$ cat config.mk
export PLATFORM = ihp-sg13g2
export DESIGN_NAME = alu_cmd_master
export DESIGN_NICKNAME = d
export VERILOG_FILES = /design/src/rtl/alu_cmd_master.sv
export SDC_FILE = /design/constraint.sdc
export NUM_CORES = 1
export LEC_CHECK = 0
export BUFFER_PORTS_ARGS = -buffer_cell sg13g2_buf_2
export CORE_AREA = 18 18 100 119
export CTS_CLUSTER_SIZE = 4
export DETAILED_ROUTE_END_ITERATION = 6
export DIE_AREA = 0 0 118 137
export HOLD_SLACK_MARGIN = 0.1
export PLACE_DENSITY = 0.56
export SETUP_SLACK_MARGIN = 0.1
export SLEW_MARGIN = 10
export SYNTH_ARGS = -nofsm -noshare
export SYNTH_HDL_FRONTEND = slang
export SYNTH_SLANG_ARGS = --single-unit
$ cat constraint.sdc
create_clock -name clk -period 1.72 [get_ports clk]
set_clock_uncertainty 0.05 [all_clocks]
set_input_delay 0.344 -clock clk [delete_from_list [all_inputs] [get_ports clk]]
set_output_delay 0.344 -clock clk [all_outputs]
set_load 0.02 [all_outputs]
$ cat src/rtl/alu_cmd_master.sv
// Command master for a combinational ALU: accepts a command, holds the ALU inputs for SETTLE cycles,
// captures the result and offers it as a response. Optional overflow counter: define ALU_CMD_OVFCNT_EN.
module alu_cmd_master #(
  parameter int WIDTH  = 6,
  parameter int SETTLE = 2
) (
  input  logic               clk,
  input  logic               rst,
  input  logic               cmd_valid,
  output logic               cmd_ready,
  input  logic [WIDTH-1:0]   cmd_a,
  input  logic [WIDTH-1:0]   cmd_b,
  input  logic [1:0]         cmd_func,
  output logic [WIDTH-1:0]   alu_a,
  output logic [WIDTH-1:0]   alu_b,
  output logic [1:0]         alu_func,
  input  logic [2*WIDTH-1:0] alu_out,
  input  logic               alu_ovf,
  output logic               rsp_valid,
  input  logic               rsp_ready,
  output logic [2*WIDTH-1:0] rsp_data,
  output logic               rsp_ovf,
  output logic               busy
`ifdef ALU_CMD_OVFCNT_EN
  ,
  output logic [7:0]         ovf_count
`endif
);

  typedef enum logic [1:0] {IDLE, WAIT, RESP} state_t;

  localparam logic [3:0] CNT_INIT = 4'(SETTLE - 1);
  localparam logic [1:0] FUNC_DIV = 2'b11;

  state_t               state_q, state_d;
  logic [3:0]           cnt_q, cnt_d;
  logic [WIDTH-1:0]     alu_a_q, alu_a_d;
  logic [WIDTH-1:0]     alu_b_q, alu_b_d;
  logic [1:0]           alu_func_q, alu_func_d;
  logic [2*WIDTH-1:0]   rsp_data_q, rsp_data_d;
  logic                 rsp_ovf_q, rsp_ovf_d;
`ifdef ALU_CMD_OVFCNT_EN
  logic [7:0]           ovf_count_q, ovf_count_d;
`endif

  always_comb begin
    state_d    = state_q;
    cnt_d      = cnt_q;
    alu_a_d    = alu_a_q;
    alu_b_d    = alu_b_q;
    alu_func_d = alu_func_q;
    rsp_data_d = rsp_data_q;
    rsp_ovf_d  = rsp_ovf_q;
`ifdef ALU_CMD_OVFCNT_EN
    ovf_count_d = ovf_count_q;
`endif
    unique case (state_q)
      IDLE: begin
        if (cmd_valid) begin
          alu_a_d    = cmd_a;
          alu_b_d    = cmd_b;
          alu_func_d = cmd_func;
          // Divide-by-zero never waits on the ALU; its response is fixed.
          if (cmd_func == FUNC_DIV && cmd_b == '0) begin
            rsp_data_d = '1;
            rsp_ovf_d  = 1'b1;
            state_d    = RESP;
          end else begin
            cnt_d   = CNT_INIT;
            state_d = WAIT;
          end
        end
      end
      WAIT: begin
        if (cnt_q == '0) begin
          rsp_data_d = alu_out;
          rsp_ovf_d  = alu_ovf;
          state_d    = RESP;
        end else begin
          cnt_d = cnt_q - 4'd1;
        end
      end
      RESP: begin
        if (rsp_ready) begin
          state_d = IDLE;
`ifdef ALU_CMD_OVFCNT_EN
          if (rsp_ovf_q && ovf_count_q != 8'hFF) ovf_count_d = ovf_count_q + 8'd1;
`endif
        end
      end
      default: state_d = IDLE;
    endcase
  end

  always_ff @(posedge clk or posedge rst) begin
    if (rst) begin
      state_q    <= IDLE;
      cnt_q      <= '0;
      alu_a_q    <= '0;
      alu_b_q    <= '0;
      alu_func_q <= '0;
      rsp_data_q <= '0;
      rsp_ovf_q  <= 1'b0;
`ifdef ALU_CMD_OVFCNT_EN
      ovf_count_q <= '0;
`endif
    end else begin
      state_q    <= state_d;
      cnt_q      <= cnt_d;
      alu_a_q    <= alu_a_d;
      alu_b_q    <= alu_b_d;
      alu_func_q <= alu_func_d;
      rsp_data_q <= rsp_data_d;
      rsp_ovf_q  <= rsp_ovf_d;
`ifdef ALU_CMD_OVFCNT_EN
      ovf_count_q <= ovf_count_d;
`endif
    end
  end

  assign cmd_ready = (state_q == IDLE);
  assign rsp_valid = (state_q == RESP);
  assign busy      = (state_q != IDLE);
  assign alu_a     = alu_a_q;
  assign alu_b     = alu_b_q;
  assign alu_func  = alu_func_q;
  assign rsp_data  = rsp_data_q;
  assign rsp_ovf   = rsp_ovf_q;
`ifdef ALU_CMD_OVFCNT_EN
  assign ovf_count = ovf_count_q;
`endif

endmodule

==> results.md, run 1 <==
* Status: finished, final reports clean
* Combinational family with the most area after synthesis: simple AND/OR/NAND/NOR gates
* Xor/xnor share of the synthesized area at 0%
* Commonest non-fill, non-tap cells in the layout: buf_2, dfrbpq_1, inv_1
* Cts bufs inserted at 9
* H-tree depth at 3
* Rows at 26
* Power Density at around 860 mW/mm^2
* Layout Nets at 246
* Clock Latency Late Sink at 0.22 ns
* DRT antenna net count at 0
* CTS max path bufs at 2
* FF+latch count, synth at 33
* DP HPWL at approximately 4300 um
* Router iterations before antenna repair at 4
* WHS at 0.240 ns
* RSZ-0062 raised after global routing: false
* Worst endpoint required time at ~1.8 ns
* Die width at 118 um
* Rel. slew slack at 88.3%
* Crit end category: register
* # port buffers at 60
* Max-fanout violation count at 0
* CTS Hold Bufs at 0
* Area occupied by multi-input gates at 844 um^2
* Max rail drop VDD at about 0.0068 V
* Flop pwr share at 54.8%
* Post-synthesis simple-gate area fraction at 14.1%
* Sw Ratio at 27.3%
* Vias in the first global route at 1238
* # setup viols final at 0
* Seq/Total Area, Yosys at 61.0%
* Post-synthesis cell area at about 0.0026 mm^2
* Die ar. at 0.0162 mm^2
* Comb power frac at 31.8%
* P_int at 2130 uW
* DR vias at 1150
* Max-Cap Viols at 0
* Most common cell after layout, fill and taps aside: buf_2
* GP Congestion at 0.537
* Average routed wire per standard cell at 24.2 um
* Clock root buffer: buf_4
* Worst EP arrival at 1.32 ns
* Synth Net Count at 167
* # Post-CTS Setup Buffers at 0
* Count of final hold-check violations at 0
* Initial antenna violation count at 0
* Max Fclk at 785 MHz
* Antenna cells at 0
* Core Area at 0.00802 mm^2
* I/O pin cnt at slightly above 60
* Routed wire length at 5330 um
* Syn avg cell area at 19.5 um^2
* TNS Setup at 0 ns
* CTS tree: built
* NetSw at 798 uW
* Clk pwr share at a little over an eighth
* Final Non-Filler Cells at 220
* Mapped Cells at 136
* Cells after DPL at about 200
* Tapcells at 0
* Sequential cell area at 0.00162 mm^2
* DIE HEIGHT at around 140 um
* Compound-cell area share of the yosys netlist at 8.82%
* Worst slew pin tran at 0.294 ns
* DR iter-0 viols at 35
* Setup crit start kind: register
* Lkg Pwr at just over 0.3 uW
* FILL cells at 501
* Hold crit path type: primary input to register
* Syn. warnings at 1
* Clock-pin transition on the worst setup and hold timing paths at 0.04 ns
* Post-synthesis mux area share at 8.91%
* Initial core utilization at around 33%
* CP Class: register to register
* First-pass GRT wire length at about 8200 um
* Post_cts resized at 0
* Final min period at 1.27 ns
* Layout area overhead at 28.2%
* Netlist cell types at 21
* Critical path fanouts, max at 8
* Number of remaining DRC errors at 0
* Largest net degree at the start of global routing at 9
* Final Max Tran Viols at 0
* Fin crit share at 74.1%
* Layout cell share with drive strength beyond 1 at 33.6%
* Total track usage at 4.83%
* Clock sink count at 33
* Via-to-Cell Ratio at 5.23
* Total gr overflow at 0
-- final cells by class --
cell class              instances  area share [%]
repair buffers                 73            19.4
clock inverters                 7            1.12
flip-flops and latches         33            47.6
clock buffers                   9            3.85
multi-input cells              78            24.8
inverters                      20            3.21
-- layer usage --
metal   vias up  routed length [um]  track usage [%]  part of all wire [%]
Metal1      649                   -                -                     -
Metal2      495                3250             13.4                    61
Metal3        6                2030             6.74                    38
Metal4        0                  53                0                  0.99
Metal5        -                   0                0                     0
-- power by group through the flow --
stage,clock (uW),sequential [uW],combinational (uW)
floorplan,0,1760,440
global placement,0,1620,948
detailed placement,0,1620,948
CTS,403,1610,948
global route,437,1640,1010
finish,392,1600,930
-- cells in the mapped netlist --
| cell type | count | share of area (%) |
|---|---|---|
| nor2_1 | 18 | 4.9 |
| buf_8 | 2 | 1.8 |
| a22oi_1 | 14 | 5.7 |
| nor4_1 | 3 | 1.2 |
| nand2_1 | 3 | 0.82 |
| nand4_1 | 1 | 0.41 |
| buf_2 | 2 | 0.69 |
| nor3_1 | 3 | 1.0 |
| or2_1 | 3 | 1.0 |
| dfrbpq_1 | 33 | 61 |
| mux2_1 | 13 | 8.9 |
| nand3b_1 | 1 | 0.48 |
| buf_4 | 1 | 0.55 |
| a21oi_1 | 4 | 1.4 |
| inv_1 | 20 | 4.1 |
| nand2b_1 | 3 | 1.0 |
| nor2b_1 | 4 | 1.4 |
| nand2_2 | 1 | 0.41 |
| nor4_2 | 1 | 0.82 |
| o21ai_1 | 5 | 1.7 |
| and4_1 | 1 | 0.55 |
-- path summary, 6_finish.rpt --
path	startpoint	endpoint	slack (ns)	cells past startpoint
worst max-delay path	cnt_q[2]$_DFFE_PP0P_	rsp_data[4]$_DFFE_PP0P_	0.45	6
worst min-delay path	alu_out[3]	rsp_data[3]$_DFFE_PP0P_	0.24	3
worst max register to register	cnt_q[2]$_DFFE_PP0P_	rsp_data[4]$_DFFE_PP0P_	0.45	6
worst min register to register	alu_b[1]$_DFFE_PP0P_	alu_b[1]$_DFFE_PP0P_	0.25	2
max in group asynchronous	rst	cnt_q[0]$_DFFE_PP0P_	0.88	4
min in group asynchronous	rst	alu_a[1]$_DFFE_PP0P_	0.43	2
-- cells by family (layout without fill, tap and decap cells) --
kind of cell | Yosys count | in the layout
multiplexers | 13 | 13
buffers and inverters | 25 | 109
AO/OA/AOI/OAI | 23 | 23
flip-flops | 33 | 33
AND/OR/NAND/NOR | 42 | 42
-- through the flow --
stage	utilization [%]	area (um^2)	power, uW	setup WS (ns)
3_5_place_dp	40.2	3230	2570	0.261
2_1_floorplan	-	2650	2200	0.538
5_1_grt	42.4	3400	3090	0.324
6_report	42.4	3400	2920	0.446
3_3_place_gp	40.2	3230	2570	0.300
4_1_cts	42.4	3400	2960	0.428
-- critical path, stage by stage, from the launching register on --
cell and delay (ns):
dfrbpq_1 0.23, or2_1 0.15, nor4_2 0.27, buf_8 0.16, buf_1 0.15, nor2_1 0.06, a22oi_1 0.08
-- sequential cells by signal, summed over array words and instances (netlist names) --
name	count
rsp_data	12
alu_b	6
cnt_q	4
alu_func	2
rsp_ovf	1
state_q	2
alu_a	6
No activity file was read; power rests on OpenSTA's default activity.
==> inputs of run 2 (changes only) <==
PLACE_DENSITY = 0.58   (was 0.56)
clock period = 1 ns   (was 1.72 ns; I/O delays follow)
==> results.md, run 2 (same netlist as run 1, synthesis figures left out) <==
* Total Power at 5560 uW
* Comb power frac at roughly two fifths
* DR vias at 1315
* I/O pin cnt at about 60
* H-tree depth at 3
* Clk pwr share at 12.1%
* Routed wire length at between 5000 and 6000 um
* Clock Latency Late Sink at 0.21 ns
* DRT antenna net count at 0
* FILL cells at approximately 470
* Worst Slack Setup Final at 0.0214 ns
* Max rail drop VDD at 0.0131 V
* CP Class: register to primary output
* Via-to-Cell Ratio at around 5.1
* Rel. slew slack at 91.3%
* # setup viols final at 0
* Worst endpoint required time at approximately 0.75 ns
* Tapcells at 0
* Clock root buffer: buf_4
* Total gr overflow at 0
* Initial antenna violation count at 0
* Sequential cell area at roughly 0.0016 mm^2
* CTS max path bufs at 2
* Commonest non-fill, non-tap cells in the layout: buf_2, dfrbpq_1, inv_1
* Layout cell share with drive strength beyond 1 at 41.9%
* Max-fanout violation count at 0
* Worst slew pin tran at about 0.22 ns
* WL Metal3 at 2220 um
* Critical path fanouts, max at 3
* Clock-pin transition on the worst setup and hold timing paths at 0.04 ns
* Setup crit start kind: register
* Layout Nets at ~290
* Largest net degree at the start of global routing at 9
* Core Area at 0.00802 mm^2
* Routed wl Metal4 at 58 um
* Vias in the first global route at approximately 1400
* Count of final hold-check violations at 0
* Status: finished, final reports clean
* Crit end category: primary output
* DP HPWL at 4530 um
* Number of remaining DRC errors at 0
* Max-Cap Viols at 0
* Die ar. at 0.0162 mm^2
* Hold crit path type: primary input to register
* Lkg Pwr at 0.279 uW
* Clock sink count at 33
* Largest register FFs at 12
* Router iterations before antenna repair at 4
* Flop pwr share at just under 50%
* WL Metal2 at 3690 um
* Final Max Tran Viols at 0
* WHS at 0.108 ns
* GP Congestion at approximately 0.52
* DP Worst Slack at -0.305 ns
* Total track usage at under 10%
* Antenna cells at 0
* Cts bufs inserted at 9
* DR iter-0 viols at roughly 60
* RSZ-0062 raised after global routing: true
* Most common cell after layout, fill and taps aside: buf_2
* Area occupied by multi-input gates at 924 um^2
* Rows at 26
* DIE HEIGHT at 137 um
* Final min period at about 0.98 ns
* Worst EP arrival at 0.73 ns
* Final core occ at roughly 50%
* NetSw at 1510 uW
* Average routed wire per standard cell at 22.9 um
* Layout area overhead at 52.5%
* Initial core utilization at ~33%
* Max Fclk at 1020 MHz
* Fin crit share at 97.9%
* Die width at 118 um
* First-pass GRT wire length at 9180 um
* Power Density at 1380 mW/mm^2
* Sw Ratio at 27.2%
* # port buffers at 60
* CTS tree: built
* P_int at 4050 uW
* Max Used Layer: Metal4
==> run 2: power groups by stage <==
stage | logic [uW] | registers, uW | clock network [uW]
final | 2130 | 2760 | 673
after floorplan | 753 | 3040 | 0
after detailed placement | 1750 | 2780 | 0
after global placement | 1730 | 2780 | 0
after global routing | 2320 | 2810 | 762
after CTS | 1950 | 2760 | 687
==> run 2: final cells by class <==
class | instances | share of cell area, %
sequential | 33 | 40.2
timing repair buffer | 113 | 30.0
multi-input combinational | 78 | 22.9
clock buffer | 9 | 3.23
inverter | 20 | 2.78
clock inverter | 7 | 0.943
==> run 2: path summary, 6_finish.rpt <==
check                      depth (start not counted)                      end  slack [ns]              startpoint
setup / recovery                                   3                rsp_valid        0.02  state_q[1]$_DFFE_PP0P_
hold / removal                                     3  rsp_data[4]$_DFFE_PP0P_        0.11              alu_out[4]
setup reg to reg                                   6  rsp_data[1]$_DFFE_PP0P_        0.05  state_q[0]$_DFFE_PP0P_
hold reg to reg                                    2     alu_b[1]$_DFFE_PP0P_        0.24    alu_b[1]$_DFFE_PP0P_
max in group asynchronous                          4  rsp_data[4]$_DFFE_PP0P_        0.34                     rst
min in group asynchronous                          2  rsp_data[5]$_DFFE_PP0P_        0.20                     rst
==> run 2: worst max-delay path, stage by stage, from the launching register on <==
cell and delay (ns):
dfrbpq_2 0.21, buf_2 0.09, nor2b_2 0.12, buf_8 0.09
==> run 2: stage by stage <==
| step | area, um^2 | setup TNS (ns) | cells |
|---|---|---|---|
| global route | 4040 | -0.368 | 260 |
| floorplan | 2660 | -0.842 | 136 |
| detailed placement | 3410 | -4.34 | 221 |
| finish | 4040 | 0 | 260 |
| CTS | 3790 | 0 | 249 |
| global placement | 3400 | -3.20 | 220 |
==> run 2: layer usage <==
layer | global-route usage (%) | up-vias
Metal5 | 0 | -
Metal4 | 0 | 0
Metal3 | 7.34 | 14
Metal2 | 14.6 | 571
Metal1 | - | 730
==> run 2: timing repair <==
item / in CTS / in global routing
pin swaps: 2 / 5
gates resized for setup: 17 / 14
endpoints found under the hold margin: 4 / 7
setup buffers: 8 / 4
endpoints found under the setup margin: 21 / 22
hold buffers: 4 / 7
gates cloned: 0 / 0
==> inputs of run 3 (changes only) <==
BUFFER_PORTS_ARGS = not set   (was -buffer_cell sg13g2_buf_2)
DONT_BUFFER_PORTS = 1   (was not set)
PLACE_DENSITY = 0.49   (was 0.58)
SKIP_CTS_REPAIR_TIMING = 1   (was not set)
==> results.md, run 3 (same netlist as run 1, synthesis figures left out) <==
* Core Area at 0.00802 mm^2
* H-tree depth at 3
* DR vias at 1207
* Critical path fanouts, max at 4
* I/O pin cnt at 61
* NetSw at 1410 uW
* Layout Nets at between 200 and 250
* Fin crit share at 97.8%
* P_int at 3620 uW
* Layout area overhead at 36.3%
* Sw Ratio at 28.0%
* FILL cells at 480
* CP Class: register to primary output
* Commonest non-fill, non-tap cells in the layout: dfrbpq_1, dlygate4sd3_1, inv_1
* Setup crit start kind: register
* Largest net degree at the start of global routing at 9
* Die ar. at ~0.016 mm^2
* Clock Latency Late Sink at roughly 0.22 ns
* Most common cell after layout, fill and taps aside: dfrbpq_1
* Worst Slack Setup Final at 0.0224 ns
* Die width at 118 um
* Hold crit path type: primary input to register
* Vias in the first global route at 1127
* Rel. slew slack at 91.4%
* WHS at 0.133 ns
* Max-Cap Viols at 0
* Clk pwr share at 13.5%
* Count of final hold-check violations at 0
* Layout cell share with drive strength beyond 1 at 19.4%
* Crit end category: primary output
* Max-fanout violation count at 0
* Flop pwr share at between 60% and 70%
* # port buffers at 0
* Worst slew pin tran at 0.216 ns
* DP Worst Slack at -0.232 ns
* Cts bufs inserted at 9
* DP HPWL at 4310 um
* Max rail drop VDD at roughly 0.0062 V
* Routed wire length at 5830 um
* Clock-pin transition on the worst setup and hold timing paths at 0.04 ns
* Largest register FFs at 12
* Total gr overflow at 0
* Worst EP arrival at 0.73 ns
* Max Fclk at between 1000 and 1500 MHz
* First-pass GRT wire length at 7910 um
* DR iter-0 viols at 35
* Worst endpoint required time at 0.75 ns
* Number of remaining DRC errors at 0
* DRT antenna net count at 0
* DIE HEIGHT at 137 um
* Status: finished, final reports clean
* Final Max Tran Viols at 0
* # setup viols final at 0
* CTS tree: built
* Initial core utilization at 33.0%
* Comb power frac at 24.3%
* Tapcells at 0
* Initial antenna violation count at 0
* Final min period at about 0.98 ns
* Clock sink count at 33
* Antenna cells at 0
* Via-to-Cell Ratio at slightly below 6
* Power Density at 1390 mW/mm^2
* Average routed wire per standard cell at 28.3 um
* Lkg Pwr at 0.301 uW
* Rows at 26
* RSZ-0062 raised after global routing: true
* GP Congestion at 0.519
* CTS max path bufs at 2
* Total track usage at 4.72%
* Clock root buffer: buf_4
* Router iterations before antenna repair at 4
==> run 3: layer usage <==
layer / routed length (um) / global-route usage, % / part of all wire (%) / vias up
Metal5: 0 / 0 / 0 / -
Metal3: 2250 / 7.14 / 39 / 13
Metal4: 85 / 0 / 1.5 / 0
Metal1: - / - / - / 620
Metal2: 3490 / 12.3 / 60 / 574
==> run 3: path summary, 6_finish.rpt <==
kind                                              from                      end  slack, ns  depth (start not counted)
worst max-delay path            state_q[1]$_DFFE_PP0P_                rsp_valid       0.02                          3
worst min register to register    alu_b[1]$_DFFE_PP0P_     alu_b[1]$_DFFE_PP0P_       0.31                          2
worst min-delay path                          cmd_b[1]     alu_b[1]$_DFFE_PP0P_       0.13                          3
max in group asynchronous                          rst     alu_a[5]$_DFFE_PP0P_       0.12                          3
worst max register to register    cnt_q[2]$_DFFE_PP0P_  rsp_data[4]$_DFFE_PP0P_       0.03                          6
min in group asynchronous                          rst     alu_b[4]$_DFFE_PP0P_       0.49                          2
==> run 3: power groups by stage <==
stage               sequential (uW)  clock, uW  combinational, uW
CTS                            3150        696                984
global placement               3170          0                953
detailed placement             3170          0                974
global route                   3190        757               1330
floorplan                      3040          0                753
finish                         3130        677               1220
==> run 3: through the flow <==
stage               TNS (ns)  total power (uW)  util [%]  area (um^2)  instances
floorplan             -0.842              3790         -         2660        136
global placement       -2.16              4120      35.2         2830        158
detailed placement     -2.75              4150      35.2         2830        158
CTS                   -0.197              4830      37.4         3000        174
global route          -0.154              5280      45.0         3610        206
finish                     0              5030      45.0         3610        206
==> run 3: cell type report <==
cell class,instances,area [um^2],share of cell area [%]
inverters,20,123,3.42
multi-input cells,78,891,24.7
clock buffers,9,131,3.62
repair buffers,59,806,22.3
clock inverters,7,38.1,1.06
flip-flops and latches,33,1620,44.9
==> run 3: worst max-delay path, stage by stage (launching register included) <==
cell and delay [ns]:
dfrbpq_2 0.21, buf_8 0.08, nor2b_2 0.12, buf_8 0.10
